**src/rtl/clkdiv_pkg.sv**
```systemverilog
// rtl/clkdiv_pkg.sv - shared state type, constants and ratio clamp for clock_divider_prog
package clkdiv_pkg;

  typedef enum logic [1:0] {
    IDLE     = 2'd0,
    RUN      = 2'd1,
    STOPPING = 2'd2
  } state_e;

  localparam int unsigned MIN_RATIO = 2;

  function automatic logic [31:0] clamp_ratio(input logic [31:0] ratio);
    return (ratio < MIN_RATIO) ? MIN_RATIO : ratio;
  endfunction

endpackage

```
**src/rtl/clkdiv_halfcycle.sv**
```systemverilog
// rtl/clkdiv_halfcycle.sv - negedge duty-correction stage giving 50% duty for odd ratios
// Used only when CLKDIV_ODD_DUTY50_EN is defined.
module clkdiv_halfcycle (
  input  logic clk_i,
  input  logic rst_ni,
  input  logic odd_i,
  input  logic clk_pos_i,
  output logic clk_o
);

  logic neg_q;

  always_ff @(negedge clk_i or negedge rst_ni) begin
    if (!rst_ni) begin
      neg_q <= 1'b0;
    end else begin
      neg_q <= clk_pos_i;
    end
  end

  // Delaying the rising edge by half a clk trims the odd-N high time to N/2.
  assign clk_o = odd_i ? (clk_pos_i & neg_q) : clk_pos_i;

endmodule

```
**src/rtl/clock_divider_prog.sv**
```systemverilog
// rtl/clock_divider_prog.sv - runtime-programmable integer clock divider with glitch-free ratio changes
// Optional CLKDIV_ODD_DUTY50_EN adds a negedge stage for 50% duty at odd ratios.
module clock_divider_prog
  import clkdiv_pkg::*;
#(
  parameter int CNT_W     = 8,
  parameter int RST_RATIO = 2
) (
  input  logic             clk,
  input  logic             rst,
  input  logic             en,
  input  logic             cfg_valid,
  output logic             cfg_ready,
  input  logic [CNT_W-1:0] div_ratio,
  output logic             clk_out,
  output logic             tick,
  output logic [CNT_W-1:0] cur_ratio,
  output logic             busy
);

  localparam logic [CNT_W-1:0] ONE = CNT_W'(1);

  state_e           state_q, state_d;
  logic [CNT_W-1:0] cnt_q, cnt_d;
  logic [CNT_W-1:0] ratio_q, ratio_d;
  logic [CNT_W-1:0] shadow_q, shadow_d;
  logic             shadow_full_q, shadow_full_d;
  logic             clk_pos_q, clk_pos_d;
  logic             tick_q, tick_d;

  logic             wrap;
  logic             load;
  logic [CNT_W-1:0] clamped;
  logic [CNT_W:0]   half_d;

  assign wrap    = (cnt_q == ratio_q - ONE);
  assign clamped = CNT_W'(clamp_ratio(32'(div_ratio)));

  always_comb begin
    state_d       = state_q;
    cnt_d         = cnt_q;
    ratio_d       = ratio_q;
    shadow_d      = shadow_q;
    shadow_full_d = shadow_full_q;
    load          = 1'b0;

    case (state_q)
      IDLE: begin
        cnt_d = '0;
        load  = shadow_full_q;
        if (en) state_d = RUN;
      end
      RUN: begin
        cnt_d = wrap ? '0 : cnt_q + ONE;
        load  = wrap && shadow_full_q;
        if (!en) state_d = STOPPING;
      end
      STOPPING: begin
        cnt_d = wrap ? '0 : cnt_q + ONE;
        load  = wrap && shadow_full_q;
        if (en)        state_d = RUN;
        else if (wrap) state_d = IDLE;
      end
      default: begin
        state_d = IDLE;
        cnt_d   = '0;
      end
    endcase

    // Shadow only ever moves into the active ratio where cnt restarts at 0.
    if (load) begin
      ratio_d       = shadow_q;
      shadow_full_d = 1'b0;
    end

    if (cfg_valid && !shadow_full_q) begin
      shadow_d      = clamped;
      shadow_full_d = 1'b1;
    end
  end

  // Outputs are decoded from next-state values so they register in step with cnt.
  assign half_d    = ({1'b0, ratio_d} + {{CNT_W{1'b0}}, 1'b1}) >> 1;
  assign clk_pos_d = (state_d != IDLE) && ({1'b0, cnt_d} < half_d);
  assign tick_d    = (state_d != IDLE) && (cnt_d == ratio_d - ONE);

  always_ff @(posedge clk or negedge rst) begin
    if (!rst) begin
      state_q       <= IDLE;
      cnt_q         <= '0;
      ratio_q       <= CNT_W'(RST_RATIO);
      shadow_q      <= '0;
      shadow_full_q <= 1'b0;
      clk_pos_q     <= 1'b0;
      tick_q        <= 1'b0;
    end else begin
      state_q       <= state_d;
      cnt_q         <= cnt_d;
      ratio_q       <= ratio_d;
      shadow_q      <= shadow_d;
      shadow_full_q <= shadow_full_d;
      clk_pos_q     <= clk_pos_d;
      tick_q        <= tick_d;
    end
  end

  assign cfg_ready = !shadow_full_q;
  assign tick      = tick_q;
  assign cur_ratio = ratio_q;
  assign busy      = (state_q != IDLE);

`ifdef CLKDIV_ODD_DUTY50_EN
  clkdiv_halfcycle u_halfcycle (
    .clk_i     (clk),
    .rst_ni    (rst),
    .odd_i     (ratio_q[0]),
    .clk_pos_i (clk_pos_q),
    .clk_o     (clk_out)
  );
`else
  assign clk_out = clk_pos_q;
`endif

endmodule

```
**config.mk**
```make
export PLATFORM = asap7
export DESIGN_NAME = clock_divider_prog
export DESIGN_NICKNAME = d
export VERILOG_FILES = /design/src/rtl/clkdiv_pkg.sv /design/src/rtl/clkdiv_halfcycle.sv /design/src/rtl/clock_divider_prog.sv
export SDC_FILE = /design/constraint.sdc
export NUM_CORES = 1
export LEC_CHECK = 0
export BUFFER_PORTS_ARGS = -buffer_cell BUFx3_ASAP7_75t_R
export CAP_MARGIN = 20
export CORE_MARGIN = 3
export CORE_UTILIZATION = 45
export CORNER = WC
export CTS_CLUSTER_DIAMETER = 50
export CTS_CLUSTER_SIZE = 30
export DETAILED_ROUTE_END_ITERATION = 6
export PLACE_DENSITY = 0.76
export SLEW_MARGIN = 10
export SYNTH_ARGS = -nofsm -noshare
export SYNTH_HDL_FRONTEND = slang
export SYNTH_SLANG_ARGS = --single-unit
```
**constraint.sdc**
```tcl
# times in ps, capacitances in fF
create_clock -name clk -period 985 [get_ports clk]
set_input_delay 147.75 -clock clk [delete_from_list [all_inputs] [get_ports clk]]
set_output_delay 147.75 -clock clk [all_outputs]
set_load 0.5 [all_outputs]
```
# Word level (Yosys, flattened, before mapping)
# Cells that the tools add are included.
[classes]
add_sub_neg = 4
magnitude_cmp = 2
eq_ne = 4
n_mux = 12
n_reduce_logical = 10
[op_table]
columns = ["operator", "n"]
rows = [
  ["two-way mux 8 bit", 4],
  ["== test 8 bit", 2],
  ["subtractor 8 x 1 -> 8 bit, second input constant", 2],
  ["adder 8 x 1 -> 9 bit, second input constant", 1],
  ["adder 8 x 1 -> 8 bit, second input constant", 1],
  ["less-than comparator 8 x 2 -> 1 bit, second input constant", 1],
  ["less-than comparator 8 bit", 1],
  ["two-way mux 2 bit", 4],
  ["one-hot mux 2 bit (3 select lines)", 1],
  ["nonzero test 2 bit", 3],
  ["logical AND 1 bit", 4],
  ["== test 2 x 1 -> 1 bit, second input constant", 1],
  ["== test 2 bit, second input constant", 1],
  ["zero test 2 bit", 1],
  ["two-way mux 1 bit", 2],
  ["one-hot mux 1 bit (2 select lines)", 1],
  ["OR reduction 2 bit", 1],
  ["zero test 1 bit", 1],
]
[word_totals]
out_inout_bits = 12
register_bits = 29
input_bits = 12
elab_cells = 39

# Logic depth before layout (Yosys ltp)
# Gate-level depths: netlist (run 1).
[depth]
word_depth = 8
depth_mapped = 16
mapped_depth_nobuf = 12

# Worst setup path after synthesis (run 1)
# OpenSTA, ideal clock, no wires.
[synth_path]
kind = "flip-flop to flip-flop"
start = "register ratio_q[1], in the netlist cur_ratio[1]"
end = "register clk_pos_q, in the netlist clk_out"
setup_slack_ps = 239.9
path_buffers = 3
stages_incl_launch_ff = 15
setup_ps = 33.0
t_required_ps = 952.0
synth_period_minus_slack_ps = 745.1
arrival_ps = 712.1
cell_sequence = "DFFASRHQNx1 AND4x2 AND3x1 XNOR2x2 OR3x1 BUFx6f OAI21x1 BUFx6f AO21x2 AO211x2 XNOR2x2 AOI22x1 AND5x1 OA211x2 BUFx3"
[synth_via]
elab_chain_cells = 8
word_cells_on_any_way = 14
classes_between = "add/sub: 2; order compare: 1; eq/ne: 1; mux: 7; reduce/logical: 3"
[synth_rtl]
columns = ["item", "line_no", "rtl"]
rows = [
  ["start: declaration", "clock_divider_prog.sv:25", "logic [CNT_W-1:0] ratio_q, ratio_d;"],
  ["start signal: assignment", "clock_divider_prog.sv:91", "ratio_q <= CNT_W'(RST_RATIO);"],
  ["start signal: assignment", "clock_divider_prog.sv:99", "ratio_q <= ratio_d;"],
  ["subtractor 8 x 1 -> 8 bit", "clock_divider_prog.sv:36", "assign wrap = (cnt_q == ratio_q - ONE);"],
  ["== test 8 bit", "clock_divider_prog.sv:36", ""],
  ["logical AND 1 bit", "clock_divider_prog.sv:55, clock_divider_prog.sv:60", ""],
  ["one-hot mux 1 bit (2 select lines)", "clock_divider_prog.sv:47", "case (state_q)"],
  ["two-way mux 8 bit", "clock_divider_prog.sv:71", "if (load) begin"],
  ["adder 8 x 1 -> 9 bit", "clock_divider_prog.sv:83", "assign half_d = ({1'b0, ratio_d} + {{CNT_W{1'b0}}, 1'b1}) >> 1;"],
  ["less-than comparator 8 bit", "clock_divider_prog.sv:84", "assign clk_pos_d = (state_d != IDLE) && ({1'b0, cnt_d} < half_d);"],
  ["logical AND 1 bit (*)", "clock_divider_prog.sv:84", ""],
  ["via clk_pos_d", "clock_divider_prog.sv:28", "logic clk_pos_q, clk_pos_d;"],
  ["end signal: assignment", "clock_divider_prog.sv:102", "clk_pos_q <= clk_pos_d;"],
  ["end: declaration", "clock_divider_prog.sv:28", ""],
]
# Mark *: on every way through the listed nets, which the timed path passes. The rest lies on a longest branch.
# A chain may end at the register's enable or synchronous reset.

# Final worst setup path (run 1)
[layout_path]
start = "register ratio_q[1], in the netlist cur_ratio[1]"
end = "register tick_q, in the netlist tick"
[layout_via]
elab_chain_cells = 8
word_cells_on_any_way = 14
classes_between = "add/sub: 2; eq/ne: 2; mux: 7; reduce/logical: 3"
[layout_rtl]
columns = ["item", "line_no", "rtl"]
rows = [
  ["subtractor 8 x 1 -> 8 bit", "clock_divider_prog.sv:36", ""],
  ["== test 8 bit", "clock_divider_prog.sv:36", ""],
  ["logical AND 1 bit", "clock_divider_prog.sv:55, clock_divider_prog.sv:60", ""],
  ["one-hot mux 1 bit (2 select lines)", "clock_divider_prog.sv:47", ""],
  ["two-way mux 8 bit", "clock_divider_prog.sv:71", ""],
  ["subtractor 8 x 1 -> 8 bit", "clock_divider_prog.sv:85", "assign tick_d = (state_d != IDLE) && (cnt_d == ratio_d - ONE);"],
  ["== test 8 bit", "clock_divider_prog.sv:85", ""],
  ["logical AND 1 bit (*)", "clock_divider_prog.sv:85", ""],
  ["via tick_d", "clock_divider_prog.sv:29", "logic tick_q, tick_d;"],
  ["end signal: assignment", "clock_divider_prog.sv:103", "tick_q <= tick_d;"],
  ["end: declaration", "clock_divider_prog.sv:29", ""],
]
# Marks and branches as above.

==> metrics.txt, run 1 <==
global placer's final weighted congestion between 0.5 and 0.6; pin count of the biggest net entering global routing 30; n_diodes 0; worst setup path category flop to flop; Fin Setup TNS 0 ps; slew of the pin with the lowest slew margin between 150 and 200 ps; synthesis-stage register bit count 29; Post-Syn Area roughly 32 sq um; most common flop cell mapped by yosys DFFASRHQNx1_ASAP7_75t_R; buffers from clock root to sink, at most 2; layout net count between 200 and 300; total iterations of the first detailed-routing run 4; share of the clock period used by the worst path between 80% and 90%; Inserted Clock Buffers 5; headroom to the max-slew limit 43.9%; antenna-violating nets left 0; Hold Buf Count CTS 0; setup repair after global routing missed its margin no; MaxCap Viol Count 0; areal power density over the cells around 3900 nW/um^2; sort of element at the start of the critical path flop; number of cells in the finished layout apart from fillers roughly 340; maximum vdd ir drop 1.00 mV; area of the core region a little under 70 sq um; Mean Syn Cell Area ~0.14 sq um; remaining routing DRC violations 0; post-layout worst setup margin roughly 140 ps; Congestion Overflow GR 0; area of the die between 200 and 250 sq um; total instance count after detailed placement 336; Lkg Pwr about 0.35 uW; TritonCTS clock tree done; Max Slew Vio Count 0; Reg clk slew, reported paths roughly 44 ps; Clock Sink Count 29; total number of placement rows 30; global routing usage summed across all routing layers 3.62%; worst hold slack 78.1 ps; dominant cell type by area after synthesis DFFASRHQNx1_ASAP7_75t_R; arrival time of the worst setup path 893 ps; Clk Latency, worst-skew pair 75 ps; wire length per cell ~1.8 microns; critical path fanouts, max 13; share of cells above drive strength 1 roughly 36%; ports placed on the boundary 24; Distinct cells, synth 39; register area share after synthesis 34.1%; largest clock skew in the final design 6.98 ps; post-DR vias/cell 6.46; largest cells by area after synthesis DFFASRHQNx1_ASAP7_75t_R (34%), NAND2x1_ASAP7_75t_R (6.2%), XNOR2x2_ASAP7_75t_R (6.0%); Die Ht 14.5 microns; dpl hpwl between 500 and 600 microns; number of warnings printed during yosys synthesis 1; vias in the first global route slightly above 2000; Yosys top cell area share between 30% and 40%; DR vias about 2200; clock tree root buffer cell BUFx2_ASAP7_75t_R; final hold viol count 0; initial core utilization ~47%; DP Worst Slack around 150 ps; starting DRC count in detailed routing 109; x dimension of the die approximately 14 microns; CP Data Required Time 1031 ps; total setup violations reported at the end of the flow 0; kind of end point of the critical path flop; count of input and output buffers 23; worst reg-to-reg path cell count 11; detailed-route wire length 622 microns; async set-or-reset flop fraction in the synthesized netlist between 90% and 100%; outcome finished clean; setup repair bufs after CTS 0; Fmax achieved approximately 1.2 GHz; count of cells resized by post-cts repair 0; Synth-to-Final Area Change 14.3%; minimum clock period 848 ps; Syn Inst Count about 240; total number of H-tree levels 2; global-route wire length before repair between 1000 and 1500 microns; worst min-delay path class primary input to asynchronous set/reset pin
==> worst max-delay path, cell delays in order, from the launching register on <==
cell                     delay, ps
DFFASRHQNx1_ASAP7_75t_R        124
AND4x2_ASAP7_75t_R              81
AND3x1_ASAP7_75t_R              44
XNOR2x2_ASAP7_75t_R             54
OR3x1_ASAP7_75t_R               79
OAI21x1_ASAP7_75t_R             96
AO21x1_ASAP7_75t_R              85
AND4x2_ASAP7_75t_R              70
AND3x4_ASAP7_75t_R              49
XOR2x1_ASAP7_75t_R              34
AO211x2_ASAP7_75t_R             45
AND5x2_ASAP7_75t_R              52
==> metrics by stage <==
stage	total power (uW)	instance area, sq um	util (%)
final	142	36.9	54.1
after global routing	149	36.9	54.1
after CTS	143	36.9	54.1
after detailed placement	123	36.0	52.8
after global placement	122	36.0	52.8
after floorplan	109	33.5	-
==> placed cells by master, fill, tap and decap left out, types with 11 or more instances in the layout <==
| cell type | n |
|---|---|
| TIEHIx1_ASAP7_75t_R | 29 |
| AO21x1_ASAP7_75t_R | 11 |
| NAND2x1_ASAP7_75t_R | 23 |
| OA21x2_ASAP7_75t_R | 15 |
| XNOR2x2_ASAP7_75t_R | 12 |
| INVx1_ASAP7_75t_R | 26 |
| OR3x1_ASAP7_75t_R | 14 |
| DFFASRHQNx1_ASAP7_75t_R | 29 |
| BUFx3_ASAP7_75t_R | 23 |
==> logic make-up (layout without fill, tap and decap cells) <==
logic type / Yosys count / count (layout) / share of synthesized area, %
simple gates: 78 / 78 / 23.5
other cells: 1 / 29 / 0.136
flops: 29 / 29 / 34.1
buf+inv: 43 / 61 / 8.04
compound gates: 64 / 64 / 22.7
xor+xnor: 22 / 22 / 11.2
fa+ha+maj: 1 / 1 / 0.407
==> power breakdown <==
part | internal (uW) | leakage, uW | switching [uW]
Sequential | 33.3 | 0.0698 | 9.85
Combinational | 42.2 | 0.265 | 36.2
Clock | 11.4 | 0.0141 | 9.19
Total | 86.9 | 0.349 | 55.2
==> layer usage <==
metal	vias up	routed length [microns]	GRT usage (%)	part of all wire, %
M7	-	0	0	0
M6	0	0	0	0
M5	0	17	1.35	2.7
M4	13	62	1.57	10
M3	99	306	7.17	49
M2	1241	236	7.51	38
M1	868	-	-	-
==> final cells by class <==
cell class / count / area (sq um)
flip-flops and latches: 29 / 11.0
clock buffers: 8 / 0.846
repair buffers: 23 / 2.01
tie cells: 29 / 1.27
fillers: 372 / 31.3
inverters: 30 / 1.37
well taps: 60 / 1.75
multi-input cells: 165 / 18.6
==> registers in the layout, summed over array words and instances (netlist names) <==
signal / flops
cur_ratio: 8
tick: 1
shadow_full_q: 1
state_q: 2
clk_out: 1
cnt_q: 8
shadow_q: 8
==> synth_stat cells, types with 2 or more instances <==
| master | n |
|---|---|
| BUFx3_ASAP7_75t_R | 4 |
| AND3x1_ASAP7_75t_R | 10 |
| NAND3x1_ASAP7_75t_R | 2 |
| OR3x1_ASAP7_75t_R | 14 |
| AND2x2_ASAP7_75t_R | 5 |
| AO22x1_ASAP7_75t_R | 3 |
| AND4x2_ASAP7_75t_R | 2 |
| OR2x2_ASAP7_75t_R | 4 |
| INVx1_ASAP7_75t_R | 26 |
| AO21x1_ASAP7_75t_R | 11 |
| XNOR2x1_ASAP7_75t_R | 4 |
| INVx2_ASAP7_75t_R | 4 |
| XOR2x2_ASAP7_75t_R | 5 |
| AND4x1_ASAP7_75t_R | 2 |
| NOR2x1_ASAP7_75t_R | 6 |
| AOI21x1_ASAP7_75t_R | 3 |
| BUFx2_ASAP7_75t_R | 6 |
| XNOR2x2_ASAP7_75t_R | 12 |
| OAI21x1_ASAP7_75t_R | 5 |
| NAND2x1_ASAP7_75t_R | 23 |
| AO32x1_ASAP7_75t_R | 3 |
| AOI22x1_ASAP7_75t_R | 2 |
| BUFx6f_ASAP7_75t_R | 3 |
| OA211x2_ASAP7_75t_R | 10 |
| DFFASRHQNx1_ASAP7_75t_R | 29 |
| OA21x2_ASAP7_75t_R | 15 |
| AO21x2_ASAP7_75t_R | 7 |
| OR4x1_ASAP7_75t_R | 5 |
| AO211x2_ASAP7_75t_R | 3 |
==> worst paths after layout <==
| kind | from | end | slack, ps |
|---|---|---|---|
| max | cur_ratio[1] | tick | 137 |
| min | rst | cnt_q[4] | 78 |
| max reg2reg | cur_ratio[1] | tick | 137 |
| min in group clk | en | state_q[1] | 79 |
| min reg2reg | shadow_q[1] | shadow_q[1] | 92 |
| max in group asynchronous | rst | cur_ratio[1] | 827 |
Power figures use the tool's default switching activity.
==> inputs of run 2 (changes only) <==
--- a/config.mk
+++ b/config.mk
@@ -7,7 +7,6 @@
 export LEC_CHECK = 0
 export BUFFER_PORTS_ARGS = -buffer_cell BUFx3_ASAP7_75t_R
 export CAP_MARGIN = 20
-export CORE_MARGIN = 3
 export CORE_UTILIZATION = 45
 export CORNER = WC
 export CTS_CLUSTER_DIAMETER = 50
==> constraint.sdc (replaced) <==
# times in ps, capacitances in fF
create_clock -name clk -period 970 [get_ports clk]
set_input_delay 145.5 -clock clk [delete_from_list [all_inputs] [get_ports clk]]
set_output_delay 145.5 -clock clk [all_outputs]
set_load 0.5 [all_outputs]
==> run 2 against run 1 <==
  * Combinational power up 1%
  * Largest cell class unchanged
  * Highest routed layer unchanged
  * Non-clock buffer count did not move
  * Clock-buffer cell count is the same
  * Global-route usage grew 3.0 points
  * Cell count grew 0.58%
==> metrics.txt, run 2 (synthesis results as in run 1) <==
minimum clock period 847 ps; MaxCap Viol Count 0; most frequent cells in the layout DFFASRHQNx1_ASAP7_75t_R (29), TIEHIx1_ASAP7_75t_R (29), INVx1_ASAP7_75t_R (26), NAND2x1_ASAP7_75t_R (23), BUFx3_ASAP7_75t_R (23); slew of the pin with the lowest slew margin ~180 ps; Fin Setup TNS 0 ps; Clock Sink Count 29; internal power summed over all cells just under 90 uW; wire length on M2 between 200 and 250 microns; n_diodes 0; sequential share of power 30.3%; Fmax achieved about 1.2 GHz; share of cells above drive strength 1 a little over a third; Inserted Clock Buffers 5; ports placed on the boundary 24; layout net count 295; critical hold path startpoint en; switching power 56.0 uW; area of the die between 100 and 150 sq um; area of the core region roughly 70 sq um; CP max stage cell DFFASRHQNx1_ASAP7_75t_R; Reg clk slew, reported paths 42 ps; Lkg Pwr around 0.35 uW; Congestion Overflow GR 0; total number of H-tree levels 2; worst reg2reg path startpoint cur_ratio[1]; worst flop-to-flop path endpoint clk_out; pin count of the biggest net entering global routing 30; outcome finished clean; worst reg-to-reg path cell count 11; setup repair bufs after CTS 0; routed wire length on M3 approximately 300 microns; starting DRC count in detailed routing 49; Die Ht 10.5 microns; Clk Latency, worst-skew pair 74 ps; M4 WL post-DR between 30 and 40 microns; largest clock skew in the final design just under 7 ps; Synth-to-Final Area Change 14.7%; post-DR vias/cell ~6.5; global placer's final weighted congestion ~0.54; x dimension of the die roughly 10 microns; count of input and output buffers 23; kind of end point of the critical path flop; global-route wire length before repair ~950 microns; Worst path max stage delay roughly 120 ps; headroom to the max-slew limit a little over two fifths; worst reg-to-reg setup slack between 100 and 150 ps; vias in the first global route ~2100; detailed-route wire length approximately 580 microns; wire length per cell between 1.5 and 2 microns; arrival time of the worst setup path approximately 900 ps; buffers from clock root to sink, at most 2; switching part of the total power between 30% and 40%; Clock power frac ~15%; CP Data Required Time 1018 ps; sort of element at the start of the critical path flop; total iterations of the first detailed-routing run 3; worst hold path stage count 2; critical path fanouts, max 13; worst setup path category flop to flop; TritonCTS clock tree done; final hold viol count 0; setup repair after global routing missed its margin no; share of the clock period used by the worst path approximately 87%; count of cells resized by post-cts repair 0; clock tree root buffer cell BUFx2_ASAP7_75t_R; sequence of cells on the critical path AND4x2 > AOI21x1 > OR5x1 > OR3x1 > OAI21x1 > AO21x1 > AO211x2 > XNOR2x2 > AOI22x1 > AND5x1 > OA211x2; worst min-delay path class primary input to flop; areal power density over the cells 3940 nW/um^2; DP Worst Slack 135 ps; post-layout worst setup margin around 120 ps; global routing usage summed across all routing layers under 10%; remaining routing DRC violations 0; maximum vdd ir drop 1.01 mV; end point of the most critical hold path state_q[1]; combinational power share between 50% and 60%; Max Slew Vio Count 0; total number of placement rows 31; antenna-violating nets left 0; Hold Buf Count CTS 0; initial core utilization between 40 and 50%; total setup violations reported at the end of the flow 0; dpl hpwl between 400 and 500 microns; DR vias 2248
==> run 2: final cells by class <==
type	count	area, sq um
fillers	372	33.5
multi-input cells	165	18.6
flip-flops and latches	29	11.0
repair buffers	23	2.01
well taps	62	1.81
inverters	30	1.37
tie cells	29	1.27
clock buffers	8	0.919
==> run 2: worst max-delay path: cells and delay by family (launching register included) <==
family                    cells  cell delay [ps]
AOI/OAI and AO/OA             6              332
and+or+nand+nor               4              305
DFF                           1              124
xor gates and xnor gates      1               58
==> run 2: power by group through the flow <==
stage,clock [uW],combinational (uW),sequential [uW]
after floorplan,0,69.3,41.5
after global placement,0,78.8,44.3
after detailed placement,0,79.3,44.7
after CTS,22.7,79.5,44.0
after global routing,23.5,83.1,44.7
final,22.3,79.4,44.2
==> run 2: metal layers <==
layer | GRT usage, % | vias to the layer above | share of wire [%]
M5 | 1.84 | 0 | 2.1
M7 | 0 | - | 0
M3 | 13.7 | 105 | 51
M1 | - | 869 | -
M6 | 0 | 0 | 0
M4 | 1.76 | 14 | 6.2
M2 | 15.1 | 1260 | 41
==> run 2: metrics by stage <==
| stage | util [%] | hold WS (ps) | area (sq um) | cells | total power (uW) |
|---|---|---|---|---|---|
| after floorplan | - | 84.4 | 33.5 | 266 | 111 |
| after global placement | 51.2 | 88.9 | 36.1 | 338 | 123 |
| after detailed placement | 51.2 | 92.2 | 36.1 | 338 | 124 |
| after CTS | 52.5 | 77.4 | 37.0 | 346 | 146 |
| after global routing | 52.5 | 74.9 | 37.0 | 346 | 151 |
| final | 52.5 | 79.2 | 37.0 | 346 | 146 |
==> run 2: how the worst max path moves through the flow <==
stage	start	end	slack (ps)	depth (start not counted)
3_5_place_dp	cur_ratio[1]	tick	135	11
5_1_grt	cur_ratio[1]	tick	104	11
4_1_cts	cur_ratio[1]	tick	130	11
3_3_place_gp	cur_ratio[1]	clk_out	150	11
6_report	cur_ratio[1]	clk_out	123	11
2_1_floorplan	cur_ratio[1]	clk_out	225	14
==> inputs of run 3 (changes only) <==
--- a/config.mk
+++ b/config.mk
@@ -7,12 +7,12 @@
 export LEC_CHECK = 0
 export BUFFER_PORTS_ARGS = -buffer_cell BUFx3_ASAP7_75t_R
 export CAP_MARGIN = 20
-export CORE_UTILIZATION = 45
+export CORE_UTILIZATION = 29
 export CORNER = WC
 export CTS_CLUSTER_DIAMETER = 50
 export CTS_CLUSTER_SIZE = 30
 export DETAILED_ROUTE_END_ITERATION = 6
-export PLACE_DENSITY = 0.76
+export PLACE_DENSITY = 0.58
 export SLEW_MARGIN = 10
 export SYNTH_ARGS = -nofsm -noshare
 export SYNTH_HDL_FRONTEND = slang
==> run 3 against run 2 <==
  * Worst setup slack better by 1.5 ps
  * Clock power decreased by 4%
  * Routed wire length rose by 7.7%
  * Hold slack worse by 1.7 ps
  * Largest power group unchanged
  * Sequential cell count unchanged
  * Sequential share of layout area decreased by 0.27 points
  * Critical endpoint unchanged
==> metrics.txt, run 3 (synthesis results as in run 1) <==
area of the core region 107 sq um; wire length per cell around 1.7 microns; detailed-route wire length around 630 microns; Max Slew Vio Count 0; arrival time of the worst setup path ~900 ps; areal power density over the cells just under 4000 nW/um^2; Die Ht between 10 and 15 microns; kind of end point of the critical path flop; maximum vdd ir drop about 1.2 mV; starting DRC count in detailed routing 47; worst hold path stage count 2; global-route wire length before repair 1030 microns; Clock Sink Count 29; dpl hpwl 490 microns; most frequent cells in the layout DFFASRHQNx1_ASAP7_75t_R (29), TIEHIx1_ASAP7_75t_R (29), INVx1_ASAP7_75t_R (26), NAND2x1_ASAP7_75t_R (23), BUFx3_ASAP7_75t_R (23); count of cells resized by post-cts repair 0; count of input and output buffers 23; x dimension of the die approximately 13 microns; worst reg-to-reg path cell count 11; area of the die around 160 sq um; antenna-violating nets left 0; remaining routing DRC violations 0; largest clock skew in the final design roughly 6.4 ps; CP Data Required Time approximately 1000 ps; Hold Buf Count CTS 0; Inserted Clock Buffers 5; setup repair bufs after CTS 0; layout net count 295; CP max stage cell DFFASRHQNx1_ASAP7_75t_R; Fmax achieved 1.18 GHz; Synth-to-Final Area Change 15.7%; total number of H-tree levels 2; outcome finished clean; clock tree root buffer cell BUFx2_ASAP7_75t_R; global routing usage summed across all routing layers around 5%; total setup violations reported at the end of the flow 0; FILL cells between 500 and 600; Lkg Pwr about 0.35 uW; setup repair after global routing missed its margin no; MaxCap Viol Count 0; buffers from clock root to sink, at most 2; critical path fanouts, max 13; Layout Utilization 34.8%; M4 WL post-DR ~42 microns; ports placed on the boundary 24; initial core utilization around 30%; headroom to the max-slew limit around 44%; total iterations of the first detailed-routing run 4; post-DR vias/cell about 6.3; sort of element at the start of the critical path flop; sequence of cells on the critical path AND4x2 > AOI21x1 > OR5x1 > OR3x1 > OAI21x1 > AO21x1 > AO211x2 > XNOR2x2 > AOI22x1 > AND5x1 > OA211x2; final hold viol count 0; wire length on M2 roughly 280 microns; share of the clock period used by the worst path 87.2%; TritonCTS clock tree done; Clk Latency, worst-skew pair 75 ps; vias in the first global route about 2100; share of cells above drive strength 1 a little over a third; Fin Setup TNS 0 ps; routed wire length on M3 298 microns; global placer's final weighted congestion 0.571; pin count of the biggest net entering global routing 30; minimum clock period roughly 850 ps; Congestion Overflow GR 0; slew of the pin with the lowest slew margin ~180 ps; worst min-delay path class primary input to flop; worst setup path category flop to flop; total number of placement rows 38; n_diodes 0; DR vias 2261; Worst path max stage delay ~130 ps; Reg clk slew, reported paths 44 ps
## run 3: per-layer routing
layer  GRT usage [%]  part of all wire [%]
M2              11.9                    44
M3              9.63                    47
M4              1.26                   6.7
M5              1.36                   1.9
M6                 0                     0
M7                 0                     0
## run 3: path summary, 6_finish.rpt
check                              from           end  slack, ps
max                        cur_ratio[0]       clk_out        124
max in group asynchronous           rst  cur_ratio[1]        817
min                                  en    state_q[1]         78
min reg2reg                 shadow_q[1]   shadow_q[1]         91
max reg2reg                cur_ratio[0]       clk_out        124
min in group asynchronous           rst    state_q[1]         79
## run 3: cell type report
type | count | area [sq um] | area share, %
multi-input combinational | 165 | 18.6 | 49.9
sequential | 29 | 11.0 | 29.4
tap | 76 | 2.22 | 5.93
timing repair buffer | 23 | 2.01 | 5.39
inverter | 30 | 1.37 | 3.67
tie | 29 | 1.27 | 3.40
clock buffer | 8 | 0.846 | 2.26
## run 3: power by group
part	internal (uW)	total, uW	switching [uW]
Clock	11.6	21.5	9.87
Sequential	33.8	44.0	10.2
Combinational	42.8	80.1	37.0
## run 3: worst max-delay path: cells and delay by family (launching register included)
kind	cells	cell delay (ps)
AOI/OAI and AO/OA	6	331
and+or+nand+nor	4	302
DFF	1	126
xor gates and xnor gates	1	58
## run 3: per-stage QoR
step | instances | total power [uW] | area [sq um] | hold WS, ps | setup WS [ps]
after global placement | 352 | 124 | 36.5 | 90.5 | 143
final | 360 | 146 | 37.4 | 77.5 | 124
after floorplan | 266 | 111 | 33.5 | 84.4 | 225
after CTS | 360 | 146 | 37.4 | 75.1 | 128
after global routing | 360 | 152 | 37.4 | 70.6 | 96.5
after detailed placement | 352 | 124 | 36.5 | 90.6 | 133
